===== src/rtl/imem_loader.sv =====
// Boot-time instruction-memory loader: packs a byte stream into big-endian
// words, writes them to consecutive addresses, holds the core in reset.
module imem_loader #(
  parameter int ADDR_W = 32,
  parameter int DATA_W = 32,
  parameter int CNT_W  = 16
) (
  input  logic              clock,
  input  logic              reset,
  input  logic              start,
  input  logic [ADDR_W-1:0] base_addr,
  input  logic [CNT_W-1:0]  word_count,
  input  logic              in_valid,
  input  logic [7:0]        in_data,
  output logic              in_ready,
  output logic              im_write_enable,
  output logic [ADDR_W-1:0] im_write_address,
  output logic [DATA_W-1:0] im_write_data,
  output logic              core_reset_n,
  output logic              busy,
  output logic              done,
  output logic [DATA_W-1:0] checksum
);

  localparam int NB = DATA_W / 8;
  localparam int BW = (NB > 1) ? $clog2(NB) : 1;

  typedef enum logic [1:0] {
    IDLE,
    LOAD,
    WRITE,
    DONE
  } state_t;

  state_t            state;
  logic [ADDR_W-1:0] addr;
  logic [CNT_W-1:0]  remaining;
  logic [BW-1:0]     byte_cnt;
  logic [DATA_W-1:0] word;
  logic [DATA_W-1:0] shifted;
  logic              last_byte;
  logic              take;

  // Earlier bytes move toward the MSB, so byte 0 ends up on top.
  assign shifted   = DATA_W'({word, in_data});
  assign last_byte = (byte_cnt == BW'(NB - 1));
  assign take      = in_valid && in_ready;

  always_ff @(posedge clock) begin
    if (reset) begin
      state            <= IDLE;
      addr             <= '0;
      remaining        <= '0;
      byte_cnt         <= '0;
      word             <= '0;
      in_ready         <= 1'b0;
      im_write_enable  <= 1'b0;
      im_write_address <= '0;
      im_write_data    <= '0;
      core_reset_n     <= 1'b0;
      busy             <= 1'b0;
      done             <= 1'b0;
      checksum         <= '0;
    end else begin
      unique case (state)
        IDLE, DONE: begin
          if (start) begin
            addr      <= base_addr;
            remaining <= word_count;
            checksum  <= '0;
            byte_cnt  <= '0;
            word      <= '0;
            if (word_count == '0) begin
              state        <= DONE;
              done         <= 1'b1;
              core_reset_n <= 1'b1;
            end else begin
              state        <= LOAD;
              done         <= 1'b0;
              core_reset_n <= 1'b0;
              in_ready     <= 1'b1;
              busy         <= 1'b1;
            end
          end
        end
        LOAD: begin
          if (take) begin
            word     <= shifted;
            byte_cnt <= byte_cnt + BW'(1);
            if (last_byte) begin
              state            <= WRITE;
              byte_cnt         <= '0;
              in_ready         <= 1'b0;
              im_write_enable  <= 1'b1;
              im_write_address <= addr;
              im_write_data    <= shifted;
            end
          end
        end
        WRITE: begin
          im_write_enable <= 1'b0;
          checksum        <= checksum ^ im_write_data;
          addr            <= addr + ADDR_W'(1);
          remaining       <= remaining - CNT_W'(1);
          if (remaining == CNT_W'(1)) begin
            state        <= DONE;
            busy         <= 1'b0;
            done         <= 1'b1;
            core_reset_n <= 1'b1;
          end else begin
            state    <= LOAD;
            in_ready <= 1'b1;
          end
        end
        default: state <= IDLE;
      endcase
    end
  end

endmodule


===== config.mk =====
export PLATFORM = ihp-sg13g2
export DESIGN_NAME = imem_loader
export DESIGN_NICKNAME = d
export VERILOG_FILES = /design/src/rtl/imem_loader.sv
export SDC_FILE = /design/constraint.sdc
export NUM_CORES = 1
export LEC_CHECK = 0
export BUFFER_PORTS_ARGS = -buffer_cell sg13g2_buf_2
export CORE_MARGIN = 24
export CORE_UTILIZATION = 45
export CTS_BUF_LIST = sg13g2_buf_8 sg13g2_buf_16
export DETAILED_ROUTE_END_ITERATION = 16
export PLACE_DENSITY = 0.65
export SYNTH_ARGS = -nofsm -noshare
export SYNTH_HDL_FRONTEND = slang
export SYNTH_SLANG_ARGS = --single-unit

===== constraint.sdc =====
create_clock -name clock -period 1.7 [get_ports clock]
set_clock_uncertainty 0.2 [all_clocks]
set_input_delay 0.51 -clock clock [delete_from_list [all_inputs] [get_ports clock]]
set_output_delay 0.51 -clock clock [all_outputs]
set_load 0.005 [all_outputs]

===== ihp-sg13g2_excerpts/config.mk =====
# Some lines of ihp-sg13g2/config.mk
# The design's config.mk overrides what is set with ?=.
export DONT_USE_CELLS += \
sg13g2_lgcp_1 \
sg13g2_sighold \
sg13g2_slgcp_1 \
sg13g2_dfrbp_2
export IO_PLACER_V ?= Metal2
export IO_PLACER_H ?= Metal3
export MIN_ROUTING_LAYER    ?= Metal2
export MAX_ROUTING_LAYER    ?= Metal5

===== ihp-sg13g2_excerpts/tech.lef =====
# Some lines of ihp-sg13g2/lef/sg13g2_tech.lef
LAYER Metal1
  TYPE ROUTING ;
  DIRECTION HORIZONTAL ;
  PITCH 0.42 ;
  WIDTH 0.16 ;
END Metal1
LAYER Metal2
  TYPE ROUTING ;
  DIRECTION VERTICAL ;
  PITCH 0.48 ;
  WIDTH 0.20 ;
END Metal2
LAYER Metal3
  TYPE ROUTING ;
  DIRECTION HORIZONTAL ;
  PITCH 0.42 ;
  WIDTH 0.20 ;
END Metal3
LAYER Metal4
  TYPE ROUTING ;
  DIRECTION VERTICAL ;
  PITCH 0.48 ;
  WIDTH 0.20 ;
END Metal4
LAYER Metal5
  TYPE ROUTING ;
  DIRECTION HORIZONTAL ;
  PITCH 0.42 ;
  WIDTH 0.20 ;
END Metal5
# Some lines of ihp-sg13g2/lef/sg13g2_stdcell.lef
SITE CoreSite
  CLASS CORE ;
  SIZE 0.48 BY 3.78 ;
END CoreSite

===== ihp-sg13g2_excerpts/setRC.tcl =====
# Some lines of ihp-sg13g2/setRC.tcl
# kohm/um and pF/um, for estimates until the routed wires are extracted.
set_layer_rc -layer Metal2 -resistance 2.53519E-03 -capacitance 1.69121E-04
set_layer_rc -layer Metal3 -resistance 1.54329E-03 -capacitance 1.82832E-04
set_layer_rc -layer Metal4 -resistance 6.31424E-04 -capacitance 1.66454E-04
set_layer_rc -layer Metal5 -resistance 6.84051E-04 -capacitance 8.57431E-05
set_wire_rc -signal -resistance 2.07259E-03 -capacitance 1.73072E-04
set_wire_rc -clock -resistance 2.48603E-03 -capacitance 1.44812E-04

===== ihp-sg13g2_excerpts/cells.lib =====
/* An excerpt, not the whole library; the values are those that the flow read. It holds, for a
   selection of cell families, the type with the most instances after synthesis of the first run.
   Some cells of the worst setup path after layout of the first run are included. Some of that
   path's arcs have their delay table, with only the index points near the path's slews and loads.
   Where several tables fit an arc's edges, the slowest sets its delay; tables that set no delay on
   this path are left out. Other cells, attributes and tables are omitted. */
/* ihp-sg13g2/lib/sg13g2_stdcell_typ_1p20V_25C.lib */
library (sg13g2_stdcell_typ_1p20V_25C) {
  delay_model : table_lookup;
  capacitive_load_unit (1,pf);
  leakage_power_unit : "1pW";
  time_unit : "1ns";
  voltage_unit : "1V";
  input_threshold_pct_fall : 50;
  input_threshold_pct_rise : 50;
  nom_temperature : 25;
  nom_voltage : 1.2;
  output_threshold_pct_fall : 50;
  output_threshold_pct_rise : 50;
  slew_lower_threshold_pct_fall : 20;
  slew_lower_threshold_pct_rise : 20;
  slew_upper_threshold_pct_fall : 80;
  slew_upper_threshold_pct_rise : 80;
  operating_conditions (sg13g2_stdcell_typ_1p20V_25C) {
    process : 1;
    temperature : 25;
    voltage : 1.2;
  }
  lu_table_template (TIMING_DELAY_7x7ds1) {
    variable_1 : input_net_transition;
    variable_2 : total_output_net_capacitance;
  }
  cell (sg13g2_a21oi_1) {
    area : 9.072;
    cell_leakage_power : 114.477;
    pin (Y) {
      direction : "output";
      function : "!((A1*A2)+B1)";
    }
    pin (A1) {
      direction : "input";
      capacitance : 0.00301392;
    }
    pin (A2) {
      direction : "input";
      capacitance : 0.00304949;
    }
    pin (B1) {
      direction : "input";
      capacitance : 0.00287829;
    }
  }
  cell (sg13g2_a22oi_1) {
    area : 10.8486;
    pin (Y) {
      direction : "output";
      function : "!((A1*A2)+(B1*B2))";
      timing () {
        related_pin : "A2";
        timing_sense : negative_unate;
        timing_type : combinational;
        when : "(A1 * B1)";
        cell_fall (TIMING_DELAY_7x7ds1) {
          index_1 ("0.0186, 0.0966, 0.174");
          index_2 ("0.001, 0.0234, 0.039");
          values ( \
            "0.0483823, 0.143352, 0.207556", \
            "0.0785711, 0.180684, 0.24529", \
            "0.0991092, 0.213344, 0.280313" \
          );
        }
      }
    }
    pin (A1) {
      direction : "input";
      capacitance : 0.00310361;
    }
    pin (A2) {
      direction : "input";
      capacitance : 0.00309569;
    }
    pin (B1) {
      direction : "input";
      capacitance : 0.00303787;
    }
    pin (B2) {
      direction : "input";
      capacitance : 0.00301539;
    }
  }
  cell (sg13g2_buf_1) {
    area : 7.2576;
    pin (X) {
      direction : "output";
      function : "A";
      timing () {
        related_pin : "A";
        timing_sense : positive_unate;
        timing_type : combinational;
        cell_rise (TIMING_DELAY_7x7ds1) {
          index_1 ("0.0186, 0.0966, 0.174, 0.3294");
          index_2 ("0.001, 0.0234");
          values ( \
            "0.0497009, 0.115315", \
            "0.0829743, 0.149228", \
            "0.103788, 0.170779", \
            "0.132908, 0.202704" \
          );
        }
      }
    }
    pin (A) {
      direction : "input";
      capacitance : 0.00226339;
    }
  }
  cell (sg13g2_dfrbpq_1) {
    area : 48.9888;
    cell_leakage_power : 510.516;
    pin (Q) {
      direction : "output";
      function : "IQ";
      timing () {
        related_pin : "CLK";
        timing_sense : non_unate;
        timing_type : rising_edge;
        cell_rise (TIMING_DELAY_7x7ds1) {
          index_1 ("0.0186, 0.0966, 0.174");
          index_2 ("0.0234, 0.039");
          values ( \
            "0.221556, 0.264872", \
            "0.259702, 0.303134", \
            "0.28525, 0.328671" \
          );
        }
      }
    }
    pin (CLK) {
      direction : "input";
      capacitance : 0.00276968;
    }
    pin (D) {
      direction : "input";
      capacitance : 0.00141962;
    }
    pin (RESET_B) {
      direction : "input";
      capacitance : 0.00508666;
    }
    ff (IQ,IQN) {
      clear : "RESET_B'";
      clocked_on : "CLK";
      next_state : "D";
    }
  }
  cell (sg13g2_nand2_1) {
    area : 7.2576;
    cell_leakage_power : 81.2456;
    pin (Y) {
      direction : "output";
      function : "!(A*B)";
      timing () {
        related_pin : "B";
        timing_sense : negative_unate;
        timing_type : combinational;
        cell_fall (TIMING_DELAY_7x7ds1) {
          index_1 ("0.0186, 0.0966");
          index_2 ("0.001, 0.0234");
          values ( \
            "0.0350609, 0.128175", \
            "0.0596944, 0.16506" \
          );
        }
      }
    }
    pin (A) {
      direction : "input";
      capacitance : 0.00288593;
    }
    pin (B) {
      direction : "input";
      capacitance : 0.00297812;
    }
  }
  cell (sg13g2_nand2b_1) {
    area : 9.072;
    pin (Y) {
      direction : "output";
      function : "!(!A_N*B)";
      timing () {
        related_pin : "A_N";
        timing_sense : positive_unate;
        timing_type : combinational;
        cell_rise (TIMING_DELAY_7x7ds1) {
          index_1 ("0.0186, 0.0966");
          index_2 ("0.039, 0.0648");
          values ( \
            "0.161084, 0.23316", \
            "0.195193, 0.267197" \
          );
        }
      }
    }
    pin (A_N) {
      direction : "input";
      capacitance : 0.00224218;
    }
    pin (B) {
      direction : "input";
      capacitance : 0.00302537;
    }
  }
  cell (sg13g2_nor2_1) {
    area : 7.2576;
    cell_leakage_power : 82.9235;
    pin (Y) {
      direction : "output";
      function : "!(A+B)";
      timing () {
        related_pin : "B";
        timing_sense : negative_unate;
        timing_type : combinational;
        cell_rise (TIMING_DELAY_7x7ds1) {
          index_1 ("0.0186, 0.0966");
          index_2 ("0.001, 0.0234");
          values ( \
            "0.0354437, 0.167884", \
            "0.0583183, 0.203188" \
          );
        }
      }
    }
    pin (A) {
      direction : "input";
      capacitance : 0.00304068;
    }
    pin (B) {
      direction : "input";
      capacitance : 0.00291906;
    }
  }
  cell (sg13g2_o21ai_1) {
    area : 9.072;
    pin (Y) {
      direction : "output";
      function : "!((A1+A2)*B1)";
      timing () {
        related_pin : "B1";
        timing_sense : negative_unate;
        timing_type : combinational;
        when : "(!A1 * A2)";
        cell_rise (TIMING_DELAY_7x7ds1) {
          index_1 ("0.0186, 0.0966, 0.174");
          index_2 ("0.001, 0.0234");
          values ( \
            "0.0262113, 0.103863", \
            "0.049992, 0.147256", \
            "0.0625123, 0.18345" \
          );
        }
      }
    }
    pin (A1) {
      direction : "input";
      capacitance : 0.00337155;
    }
    pin (A2) {
      direction : "input";
      capacitance : 0.0033406;
    }
    pin (B1) {
      direction : "input";
      capacitance : 0.00320963;
    }
  }
}

Word level (Yosys, flattened, before mapping)
Index checks and enable logic that the tools add are counted.

Logic and storage cells: 75. Bits of input ports: 60. Output and inout port bits: 101. Register bits: 176.

$add $sub $neg: 3. Bitwise logic cells: 1. Reduce and logical (&&, ||, !) cells: 15. Muxes and demuxes: 33. Equality and inequality tests: 11.

Operator list (count): $pmux W32 S2 (2); $mux W32 (2); $pmux W24 S2 (1); $add A32 B1 Y32 const B (1); $pmux W16 S2 (1); $xor A32 B32 Y32 (1); $mux W24 (1); $eq A16 B1 Y1 const B (1); $logic_not A16 Y1 (1); $mux W16 (1); $mux W2 (8); $sub A16 B1 Y16 const B (1); $reduce_and A3 Y1 (5); $ne A2 B2 Y1 const B (6); $mux W1 (11); $eq A2 B2 Y1 const B (3); $pmux W1 S2 (3); $pmux W2 S3 (1); $reduce_bool A2 Y1 (3); $reduce_and A5 Y1 (1); $pmux W2 S2 (1); $reduce_and A4 Y1 (1); $pmux W1 S3 (1); $add A2 B1 Y2 const B (1); 5 further kinds (5).

Logic depth before layout (Yosys ltp)
Gate-level depths: netlist of the first run.

Depth after elaboration: 4. Mapped depth: 9. Mapped depth without buffers: 5.

Worst setup path after synthesis of the first run
No wires, ideal clock.

Kind: input to register. Start: input port start. End: register addr[25]. Buffers on the path: 3. Arrival: 1.297 ns. Path slack: 0.065 ns. Setup time: 0.138 ns. Required time: 1.362 ns. Stages on the path: 7. Path through: buf_2 nor2b_1 a21o_1 buf_4 buf_2 nand4_1 a221oi_1.

Word-level cells in the longest chain between the ends: 2.

RTL lines: start: declaration (RTL line 10) `input logic start,`; $ne A2 B2 Y1 (no source line); $reduce_and A2 Y1 (no source line); end signal: assignment (RTL line 68) `addr <= base_addr;`; end signal: assignment (RTL line 103) `addr <= addr + ADDR_W'(1);`; end: declaration (RTL line 36) `logic [ADDR_W-1:0] addr;`.

Every way passes these cells. A chain may end at the register's enable or synchronous reset.

Final worst setup path of the first run
Start: register state[0]. End: register addr[9].

Word-level cells in the longest chain between the ends: 4. Elaborated cells on any way between the ends: 8. Those cells by class: 3 x eq/ne; 1 x mux; 4 x reduce/logical.

RTL lines: start: declaration (RTL line 35) `state_t state;`; start signal: assignment (RTL line 51) `state <= IDLE;`; start signal: assignment (RTL line 74) `state <= DONE;`; start signal: assignment (RTL line 78) `state <= LOAD;`; $eq A2 B2 Y1 or $logic_not A2 Y1 (tied branches) (RTL line 65) `unique case (state)`; $reduce_or A2 Y1 (RTL line 65); $ne A2 B2 Y1 (no source line) or $reduce_bool A2 Y1 (tied branches); $reduce_and A2 Y1 (no source line).

Parallel ways exist; a longest one is shown, timed or not.

The excerpt's cells in the synthesized netlist of the first run
Instances and area: nand2_1 (count 220, total area 1596.7 um2); dfrbpq_1 (count 176, total area 8622.0 um2); a21oi_1 (count 144, total area 1306.4 um2); nor2_1 (count 71, total area 515.3 um2); buf_1 (count 53, total area 384.7 um2); o21ai_1 (count 52, total area 471.7 um2); a22oi_1 (count 17, total area 184.4 um2); nand2b_1 (count 16, total area 145.2 um2); other types (25) (count 283, total area 3220.6 um2); all cells (count 1032, total area 16446.9 um2).

Cell delays on the worst setup path of the routed design of the first run
Loads are pin plus wire capacitance. Wire resistance can move a delay away from a plain table lookup.

Kind: register to register. Launch clock arrival: 0.3659 ns.

Arc by arc: dfrbpq_1 (arc CLK to Q, edge in and out rise to rise, wire delay to the input 0.0000 ns, input transition 0.0279 ns, fanout 8, load 0.0325 pF, cell delay 0.2511 ns, arrival at the output 0.6170 ns); buf_1 (arc A to X, edge in and out rise to rise, wire delay to the input 0.0005 ns, input transition 0.1372 ns, fanout 5, load 0.0192 pF, cell delay 0.1478 ns, arrival at the output 0.7652 ns); nand2b_1 (arc A_N to Y, edge in and out rise to rise, wire delay to the input 0.0002 ns, input transition 0.0869 ns, fanout 7, load 0.0486 pF, cell delay 0.2172 ns, arrival at the output 0.9826 ns); buf_2 (arc A to X, edge in and out rise to rise, wire delay to the input 0.0010 ns, input transition 0.2080 ns, fanout 8, load 0.0413 pF, cell delay 0.1897 ns, arrival at the output 1.1733 ns); buf_1 (arc A to X, edge in and out rise to rise, wire delay to the input 0.0006 ns, input transition 0.0959 ns, fanout 5, load 0.0207 pF, cell delay 0.1409 ns, arrival at the output 1.3147 ns); nand2_1 (arc B to Y, edge in and out rise to fall, wire delay to the input 0.0002 ns, input transition 0.0923 ns, fanout 1, load 0.0044 pF, cell delay 0.0741 ns, arrival at the output 1.3890 ns); o21ai_1 (arc B1 to Y, edge in and out fall to rise, wire delay to the input 0.0000 ns, input transition 0.0435 ns, fanout 1, load 0.0041 pF, cell delay 0.0455 ns, arrival at the output 1.4345 ns); a22oi_1 (arc A2 to Y, edge in and out rise to fall, wire delay to the input 0.0000 ns, input transition 0.0964 ns, fanout 1, load 0.0068 pF, cell delay 0.1047 ns, arrival at the output 1.5392 ns); nor2_1 (arc B to Y, edge in and out fall to rise, wire delay to the input 0.0001 ns, input transition 0.0773 ns, fanout 1, load 0.0052 pF, cell delay 0.0791 ns, arrival at the output 1.6184 ns).

Arrival: 1.6184 ns. Required time: 1.7362 ns. Path slack: 0.1178 ns.

==> results.cfg, run 1 <==
[logic_synthesis]
ys_types = 33
ys_ff_latch = 176
synth_top_cell_area_share = 0.524
syn_area_um2 = 16400
syn_inst = 1032
synth.avg_cell_area_um2 = 15.9
ys_warn_count = 1
yosysTopAreaCell = dfrbpq_1
yosysSeqAreaShare = 0.524
synth_top_cells_by_area = dfrbpq_1, nand2_1, a21oi_1

[floorplanning]
die_x_um = 239
n_tap_cell = 0
core_area_um2 = 35400
dieArea_um2 = 57200
fp-row-count = 49
die_h_um = 239
io_pins = 161
start_util = 0.465

[clocking]
cts_buffers = 49
cts_sinks = 176
cts_root_buffer = buf_8
cts_buffer_depth = 3
htreeDepth = 5
holdBufCountCts = 0
cts_tree = built
clk_latency_ns = 0.37
clk_pin_slew_ns = 0.03

[global_routing]
grt_first_pass_wirelength_mm = 57.8
grt_max_degree = 17
antenna_found_initial = 0
grt_pass1_vias = 8653
grtUsageTotal = 0.0860
grt.overflow.total = 0

[critical_path]
reg2reg_depth = 8
crit_type = register to register
cp-start-kind = register
crit_chain = buf_1 -> nand2b_1 -> buf_2 -> buf_1 -> nand2_1 -> o21ai_1 -> a22oi_1 -> nor2_1
cpLargestDelayFamily = buffers and inverters
cp_num_cells = 8
arrival_ns = 1.62
cp_data_required_time_ns = 1.74
cpMaxStageDelayCell = dfrbpq_1
crit_top_cell = buf_1
cp.buffers_inverters = 3
cp_slowest_stage_delay_ns = 0.25
crit_start = state[0]$_SDFFE_PP0P_
r2r_start = state[0]$_SDFFE_PP0P_
critPathMaxFanout = 8
critPathCaptureType = register

[sta]
rsz0062_at_grt = false
tightestPinTransition_ns = 0.381
post-route-period-util = 0.931
finalHoldViolCount = 0
drv_fanout = 1
setup_violations = 0
fmax_ghz = 0.632
max_slew_margin = 0.848
drv_slew = 0
post-route-min-period_ns = 1.58
finalSetupTns_ns = 0

[status]
violations = fanout limit
outcome = finished, violations left

[layout]
fillers = 1913
n_antenna_cell = 0
synthToLayoutAreaGrowth_pct = 29.8
final_common_cell = nand2_1
layout_common_cells = nand2_1, buf_2, dfrbpq_1, tiehi, a21oi_1
post-route-cell-area_um2 = 21400
final_layout_size_suffix_gt1_frac = 0.181
finalNetCount = 1531

[routing]
drt_first_iter_violations = 338
first_pass_iters = 4
via_per_inst = 5.44
ant_nets = 0
avgRoutedWirePerCell_um = 25.1
route.detailed.drc = 0
num_vias = 8082
wl_mm = 37.3

[hold_path]
hp-class = register to register
min_from = word[18]$_SDFFE_PP0P_
holdPathStages = 2

[power_and_ir_drop]
p_leak_nw = 990
vdd.ir_drop.worst_uv = 18100
finalPower_mw = 10.8
p_per_area_nw_per_um2 = 505

[placement]
gp_congestion = 0.534
hpwl_mm = 29.6
placed_cell_area_um2 = 19700
port_buffers = 160

[run]
drv_cap = 0
==> synthesized netlist by cell type <==
master	n
nand2_1	220
dfrbpq_1	176
a21oi_1	144
nor2_1	71
buf_1	53
o21ai_1	52
nand3_1	46
buf_2	34
xor2_1	32
nor3_1	20
a22oi_1	17
and2_1	17
nand2b_1	16
mux2_1	15
inv_1	14
nor4_1	14
a21o_1	13
nand4_1	12
a221oi_1	11
nor2b_1	11
buf_4	10
and3_1	6
and4_1	5
nand3b_1	4
nor4_2	4
or2_1	4
buf_8	3
xnor2_1	3
and2_2	1
nor2_2	1
or3_1	1
or4_1	1
tiehi	1
==> what timing repair did <==
action,CTS,global route
resized for setup,0,2
setup buffers,0,0
setup endpoints to repair,0,2
==> logic make-up after synthesis <==
group,after synthesis,share of synthesized area
compound gates,237,0.139
xor+xnor,35,0.0309
buf+inv,114,0.0599
flops,176,0.524
mux,15,0.0165
other cells,1,0.000441
simple gates,454,0.229
==> report_power, final <==
group	total, mW	internal, mW	switching (mW)
Combinational	0.740	0.298	0.442
Clock	4.20	2.82	1.38
Sequential	5.85	5.76	0.0803
==> routing by layer <==
layer / track usage / wire length, um / vias to the layer above
Metal2: 0.197 / 19000 / 3633
Metal5: 0 / 11 / -
Metal1: - / - / 4350
Metal3: 0.150 / 17700 / 97
Metal4: 0.00143 / 578 / 2
==> flip-flops by register name, indices dropped and copies added, names as in the netlist, 2 cells and up <==
register / cells
state: 2
word: 24
im_write_data: 32
remaining: 16
addr: 32
im_write_address: 32
byte_cnt: 2
checksum: 32
==> area by class of cell <==
cell class	instances	area (um2)	area share
sequential	176	8620	0.404
multi-input combinational	741	6850	0.321
timing repair buffer	313	2940	0.138
clock buffer	49	1500	0.0704
tie	176	1280	0.0598
clock inverter	16	87.1	0.00408
inverter	14	76.2	0.00357
==> worst reg2reg max path: stages, from the launching register on <==
cell and delay (ns):
dfrbpq_1 0.25, buf_1 0.15, nand2b_1 0.22, buf_2 0.19, buf_1 0.14, nand2_1 0.07, o21ai_1 0.05, a22oi_1 0.10
nor2_1 0.08
==> final timing paths <==
path | endpoint | slack (ns)
min reg2reg | word[18]$_SDFFE_PP0P_ | 0.09
max reg2reg | addr[9]$_SDFFE_PP0P_ | 0.12
min | word[18]$_SDFFE_PP0P_ | 0.09
max | addr[9]$_SDFFE_PP0P_ | 0.12
==> through the flow <==
stage / cells / hold slack, ns / worst slack, ns / utilization
floorplan: 1207 / 0.0703 / 0.0649 / -
global placement: 1420 / 0.0813 / -0.00821 / 0.558
detailed placement: 1420 / 0.0876 / -0.0364 / 0.558
CTS: 1485 / 0.0924 / 0.112 / 0.603
global route: 1485 / 0.0893 / 0.0166 / 0.603
finish: 1485 / 0.0930 / 0.118 / 0.603
Note: power is estimated with default switching activity, not from simulation.
==> run 2, diff against run 1 <==
- ABC_AREA: default -> 1
- PLACE_DENSITY: 0.65 -> default
- PLACE_DENSITY_LB_ADDON: default -> 0.12
==> results.cfg, run 2 <==
[status]
outcome = finished, violations left
violations = fanout limit, setup timing

[power_and_ir_drop]
p_sw_mw = 2.44
p_leak_nw = 908
comb_power_share = 0.125
pwr-share-seq = 0.522
finalPower_mw = 11.9
vdd.ir_drop.worst_uv = 7590
swShare = 0.205
p_per_area_nw_per_um2 = 566
clkPwrFrac = 0.353
internal-power_mw = 9.44

[routing]
num_vias = 7661
wl_mm = 34.1
first_pass_iters = 4
wl_metal3_mm = 16.0
ant_nets = 0
via_per_inst = 5.17
route.detailed.drc = 0
drt_first_iter_violations = 242
drt-metal2-wl_mm = 17.7
metal4_length_um = 523
avgRoutedWirePerCell_um = 23.1

[logic_synthesis]
syn_area_um2 = 15500
ys_ff_latch = 176
yosysSeqAreaShare = 0.556
synth_top_cells_by_area = dfrbpq_1, a21oi_1, o21ai_1
ys_warn_count = 1
syn_inst = 973
ys_types = 29
synth_flop_cell = dfrbpq_1
synth_top_cell_area_share = 0.556
yosysMostFrequentCell = dfrbpq_1
synth.avg_cell_area_um2 = 15.9
synth_common_cells = dfrbpq_1, a21oi_1, o21ai_1, nand2_1, inv_1
yosysTopAreaCell = dfrbpq_1

[layout]
layout.cells.non_filler = 1481
final_layout_size_suffix_gt1_frac = 0.192
layout_common_cells = buf_2, tiehi, dfrbpq_1
finalNetCount = 1527
final_common_cell = buf_2
synthToLayoutAreaGrowth_pct = 35.4
n_antenna_cell = 0

[global_routing]
antenna_found_initial = 0
grtUsageTotal = 0.0839
grt.overflow.total = 0
grt_pass1_vias = 8272
grt_max_degree = 17
grt_first_pass_wirelength_mm = 53.4

[floorplanning]
fp-row-count = 48
dieArea_um2 = 54600
core_area_um2 = 33600
die_h_um = 234
n_tap_cell = 0
io_pins = 161
die_x_um = 234
start_util = 0.461

[clocking]
cts_sinks = 176
cts_buffers = 49
clk_pin_slew_ns = 0.03
htreeDepth = 5
cts_tree = built
clk_latency_ns = 0.37
cts_buffer_depth = 3
cts_root_buffer = buf_8

[sta]
finalHoldViolCount = 0
post-route-min-period_ns = 2.48
drv_slew = 0
setup_violations = 19
tightestPinTransition_ns = 0.227
rsz0062_at_grt = true
finalSetupTns_ns = -9.14
fmax_ghz = 0.403
drv_fanout = 1
max_slew_margin = 0.910
fin_ws_ns = -0.783
post-route-period-util = 1.46

[critical_path]
cp-start-kind = register
critPathMaxFanout = 5
cpMaxStageDelayCell = dfrbpq_1
ff2ff_setup_slack_ns = -0.78
crit_top_cell = nor3_2
cpLargestDelayFamily = simple AND/OR/NAND/NOR gates
cp_slowest_stage_delay_ns = 0.19
crit_type = register to register
cp_data_required_time_ns = 1.75
arrival_ns = 2.53
critPathCaptureType = register
crit_chain = nand2_2 -> nor3_2 -> nand4_1 -> nor3_2 -> nand4_1 -> buf_2 -> nor3_2 -> nand4_1 -> buf_2 -> nor3_2 -> nand3_1 -> nor3_2 -> nand3_1 -> buf_4 -> nor2_2 -> a21oi_2 -> o21ai_1 -> nand2b_2 -> a21oi_2
cp.buffers_inverters = 3

[placement]
port_buffers = 160
gp_congestion = 0.527
place_inst = 1406
hpwl_mm = 26.8

[run]
drv_cap = 0

[hold_path]
hp-class = register to register
## run 2: cell count changes in the layout (fill, tap and decap cells not counted), moves of 7 or more
| cell | change |
|---|---|
| nand2_1 | -116 |
| inv_1 | +85 |
| o21ai_1 | +62 |
| nand3_1 | -31 |
| buf_1 | +27 |
| and2_1 | -16 |
| a22oi_1 | -15 |
| mux2_1 | -15 |
| nor3_1 | +15 |
| nor3_2 | +10 |
| a21o_1 | +9 |
| xnor2_1 | +8 |
| nand4_1 | -7 |
| nor4_1 | -7 |
## run 2: power groups by stage
stage	Combinational [mW]	Sequential, mW	Clock (mW)
final	1.49	6.20	4.19
after global routing	1.69	6.22	4.44
after CTS	1.46	6.19	4.26
after detailed placement	1.45	6.24	0
after global placement	1.42	6.24	0
after floorplan	0.911	6.21	0
## run 2: final timing paths
kind         cells past startpoint             startpoint                             end
min reg2reg                      2  word[20]$_SDFFE_PP0P_  im_write_data[28]$_SDFFE_PP0P_
max reg2reg                     19   addr[1]$_SDFFE_PP0P_           addr[29]$_SDFFE_PP0P_
max                             19   addr[1]$_SDFFE_PP0P_           addr[29]$_SDFFE_PP0P_
min                              2  word[20]$_SDFFE_PP0P_  im_write_data[28]$_SDFFE_PP0P_
## run 2: area by class of cell
| class | instances | area [um2] |
|---|---|---|
| Tie cell | 176 | 1280 |
| Clock buffer | 49 | 1500 |
| Clock inverter | 16 | 87.1 |
| Timing Repair Buffer | 334 | 3040 |
| Sequential cell | 176 | 8620 |
| Inverter | 103 | 568 |
| Multi-Input combinational cell | 627 | 5880 |
| Fill cell | 1784 | 12600 |
## run 2: what timing repair did
action	4_1_cts	5_1_grt
pin swaps	1	4
hold buffers	0	0
endpoints found under the setup margin	17	40
resized for setup	1	17
setup buffers	46	7
## run 2: cells by family (layout without fill, tap and decap cells)
| family | count (synthesis) | after routing | synth area share |
|---|---|---|---|
| buf+inv | 169 | 502 | 0.0678 |
| compound gates | 301 | 301 | 0.187 |
| simple gates | 289 | 289 | 0.154 |
| xor+xnor | 37 | 37 | 0.0346 |
| other cells | 1 | 176 | 0.000468 |
| flops | 176 | 176 | 0.556 |
## run 2: worst register-to-register path, delay by kind of cell, from the launching register on
family,cells,stage delay [ns]
AND/OR/NAND/NOR,13,1.39
AO/OA/AOI/OAI,3,0.25
flip-flops,1,0.19
buffers and inverters,3,0.32
## run 2: per-layer routing
metal,part of all wire,GRT usage,up-vias
Metal2,0.52,0.196,3363
Metal5,0,0,-
Metal3,0.47,0.144,97
Metal4,0.015,0,0
Metal1,-,-,4201
## run 2: through the flow
| stage | worst slack [ns] | hold WS (ns) | utilization | cell area [um2] |
|---|---|---|---|---|
| floorplan | -1.03 | 0.0645 | - | 16800 |
| global placement | -0.680 | 0.0750 | 0.572 | 19200 |
| detailed placement | -0.729 | 0.0807 | 0.572 | 19200 |
| CTS | -0.726 | 0.0884 | 0.622 | 20900 |
| global route | -1.05 | 0.0886 | 0.624 | 21000 |
| finish | -0.783 | 0.0879 | 0.624 | 21000 |
==> run 3, diff against run 2 <==
- CELL_PAD_IN_SITES_DETAIL_PLACEMENT: default -> 1
- CELL_PAD_IN_SITES_GLOBAL_PLACEMENT: default -> 2
- CORE_UTILIZATION: 45 -> 37
- SKIP_CTS_REPAIR_TIMING: default -> 1
==> results.cfg, run 3 (same netlist as run 2, synthesis figures left out) <==
[floorplanning]
n_tap_cell = 0
core_area_um2 = 41000
io_pins = 161
die_h_um = 253
dieArea_um2 = 63900
start_util = 0.378
fp-row-count = 53
die_x_um = 253

[sta]
post-route-min-period_ns = 2.45
rsz0062_at_grt = true
fin_ws_ns = -0.753
fmax_ghz = 0.408
tightestPinTransition_ns = 0.204
drv_fanout = 1
holdWs_ns = 0.0896
max_slew_margin = 0.919
setup_violations = 17
drv_slew = 0
post-route-period-util = 1.44
finalHoldViolCount = 0

[critical_path]
critPathCaptureType = register
arrival_ns = 2.50
cp_data_required_time_ns = 1.75
cp-start-kind = register
critPathMaxFanout = 5
crit_type = register to register

[clocking]
cts_tree = built
cts_buffer_depth = 3
clk_latency_ns = 0.38
htreeDepth = 5
clk_pin_slew_ns = 0.03
cts_sinks = 176
cts_buffers = 49
cts_root_buffer = buf_8

[routing]
drt_first_iter_violations = 256
ant_nets = 0
first_pass_iters = 5
wl_mm = 37.3
avgRoutedWirePerCell_um = 25.0
drt-metal2-wl_mm = 19.0
via_per_inst = 5.17
top_layer = Metal5
wl_metal3_mm = 17.9
num_vias = 7723
route.detailed.drc = 0
metal4_length_um = 338

[global_routing]
antenna_found_initial = 0
grt_first_pass_wirelength_mm = 58.1
grtUsageTotal = 0.0774
grt_max_degree = 17
grt.overflow.total = 0
grt_pass1_vias = 8652

[placement]
hpwl_mm = 29.4
port_buffers = 160
gp_congestion = 0.537
placed_cell_area_um2 = 19300

[status]
outcome = finished, violations left
violations = fanout limit, setup timing

[layout]
post-route-cell-area_um2 = 21100
layout_common_cells = buf_2, tiehi, dfrbpq_1
final_common_cell = buf_2
synthToLayoutAreaGrowth_pct = 36.3
final_layout_size_suffix_gt1_frac = 0.206
n_antenna_cell = 0
finalNetCount = 1541

[power_and_ir_drop]
p_per_area_nw_per_um2 = 567
vdd.ir_drop.worst_uv = 12600
p_leak_nw = 1220

[hold_path]
hp-class = register to register

[run]
drv_cap = 0
run 3: cell count changes in the layout (fill, tap and decap cells not counted), moves of 4 or more:
| cell | change |
|---|---|
| buf_2 | +8 |
| buf_8 | -4 |
| buf_1 | +8 |
| nand2_2 | +6 |
| inv_1 | -5 |
| nand2_1 | -6 |
| inv_2 | +5 |
run 3: metal layers:
layer / up-vias / GRT usage
Metal1: 4244 / -
Metal5: - / 0
Metal4: 2 / 0.00155
Metal3: 44 / 0.134
Metal2: 3433 / 0.178
run 3: critical path, cell delays in order, from the launching register on:
cell      delay, ns
dfrbpq_2       0.19
nand2_2        0.06
nor3_2         0.10
nand4_1        0.16
nor3_2         0.12
nand4_1        0.18
nor3_2         0.12
nand4_1        0.12
buf_2          0.11
nor3_2         0.09
nand3_1        0.14
nor3_2         0.10
nand3_1        0.09
buf_4          0.10
nor3_2         0.14
nand2_1        0.08
nand2_1        0.04
nand3_1        0.08
nand2_1        0.05
a21oi_2        0.05
run 3: worst paths after layout:
| kind | slack, ns | startpoint | depth (start not counted) | to |
|---|---|---|---|---|
| worst max-delay path | -0.75 | addr[0]$_SDFFE_PP0P_ | 19 | addr[31]$_SDFFE_PP0P_ |
| worst min-delay path | 0.09 | word[21]$_SDFFE_PP0P_ | 2 | im_write_data[29]$_SDFFE_PP0P_ |
| worst max register to register | -0.75 | addr[0]$_SDFFE_PP0P_ | 19 | addr[31]$_SDFFE_PP0P_ |
| worst min register to register | 0.09 | word[21]$_SDFFE_PP0P_ | 2 | im_write_data[29]$_SDFFE_PP0P_ |
run 3: cell type report:
| type | count | area, um2 |
|---|---|---|
| clock buffers | 49 | 1500 |
| repair buffers | 348 | 3140 |
| fillers | 2852 | 19800 |
| multi-input cells | 627 | 5930 |
| flip-flops and latches | 176 | 8630 |
| inverters | 103 | 577 |
| tie cells | 176 | 1280 |
| clock inverters | 16 | 87.1 |
run 3: power by group:
part	internal (mW)	total [mW]	switching, mW
registers	6.05	6.20	0.149
logic	0.597	1.56	0.966
clock network	2.82	4.22	1.40
total	9.47	12.0	2.52
run 3: stage by stage:
step / total power, mW / instances / setup WS (ns) / utilization / setup TNS [ns]
CTS: 12.0 / 1484 / -0.780 / 0.511 / -8.98
global route: 12.5 / 1495 / -1.06 / 0.516 / -13.55
finish: 12.0 / 1495 / -0.753 / 0.516 / -8.57
detailed placement: 7.76 / 1419 / -0.771 / 0.472 / -9.74
global placement: 7.74 / 1419 / -0.720 / 0.472 / -8.90
floorplan: 7.12 / 1148 / -1.03 / - / -10.94
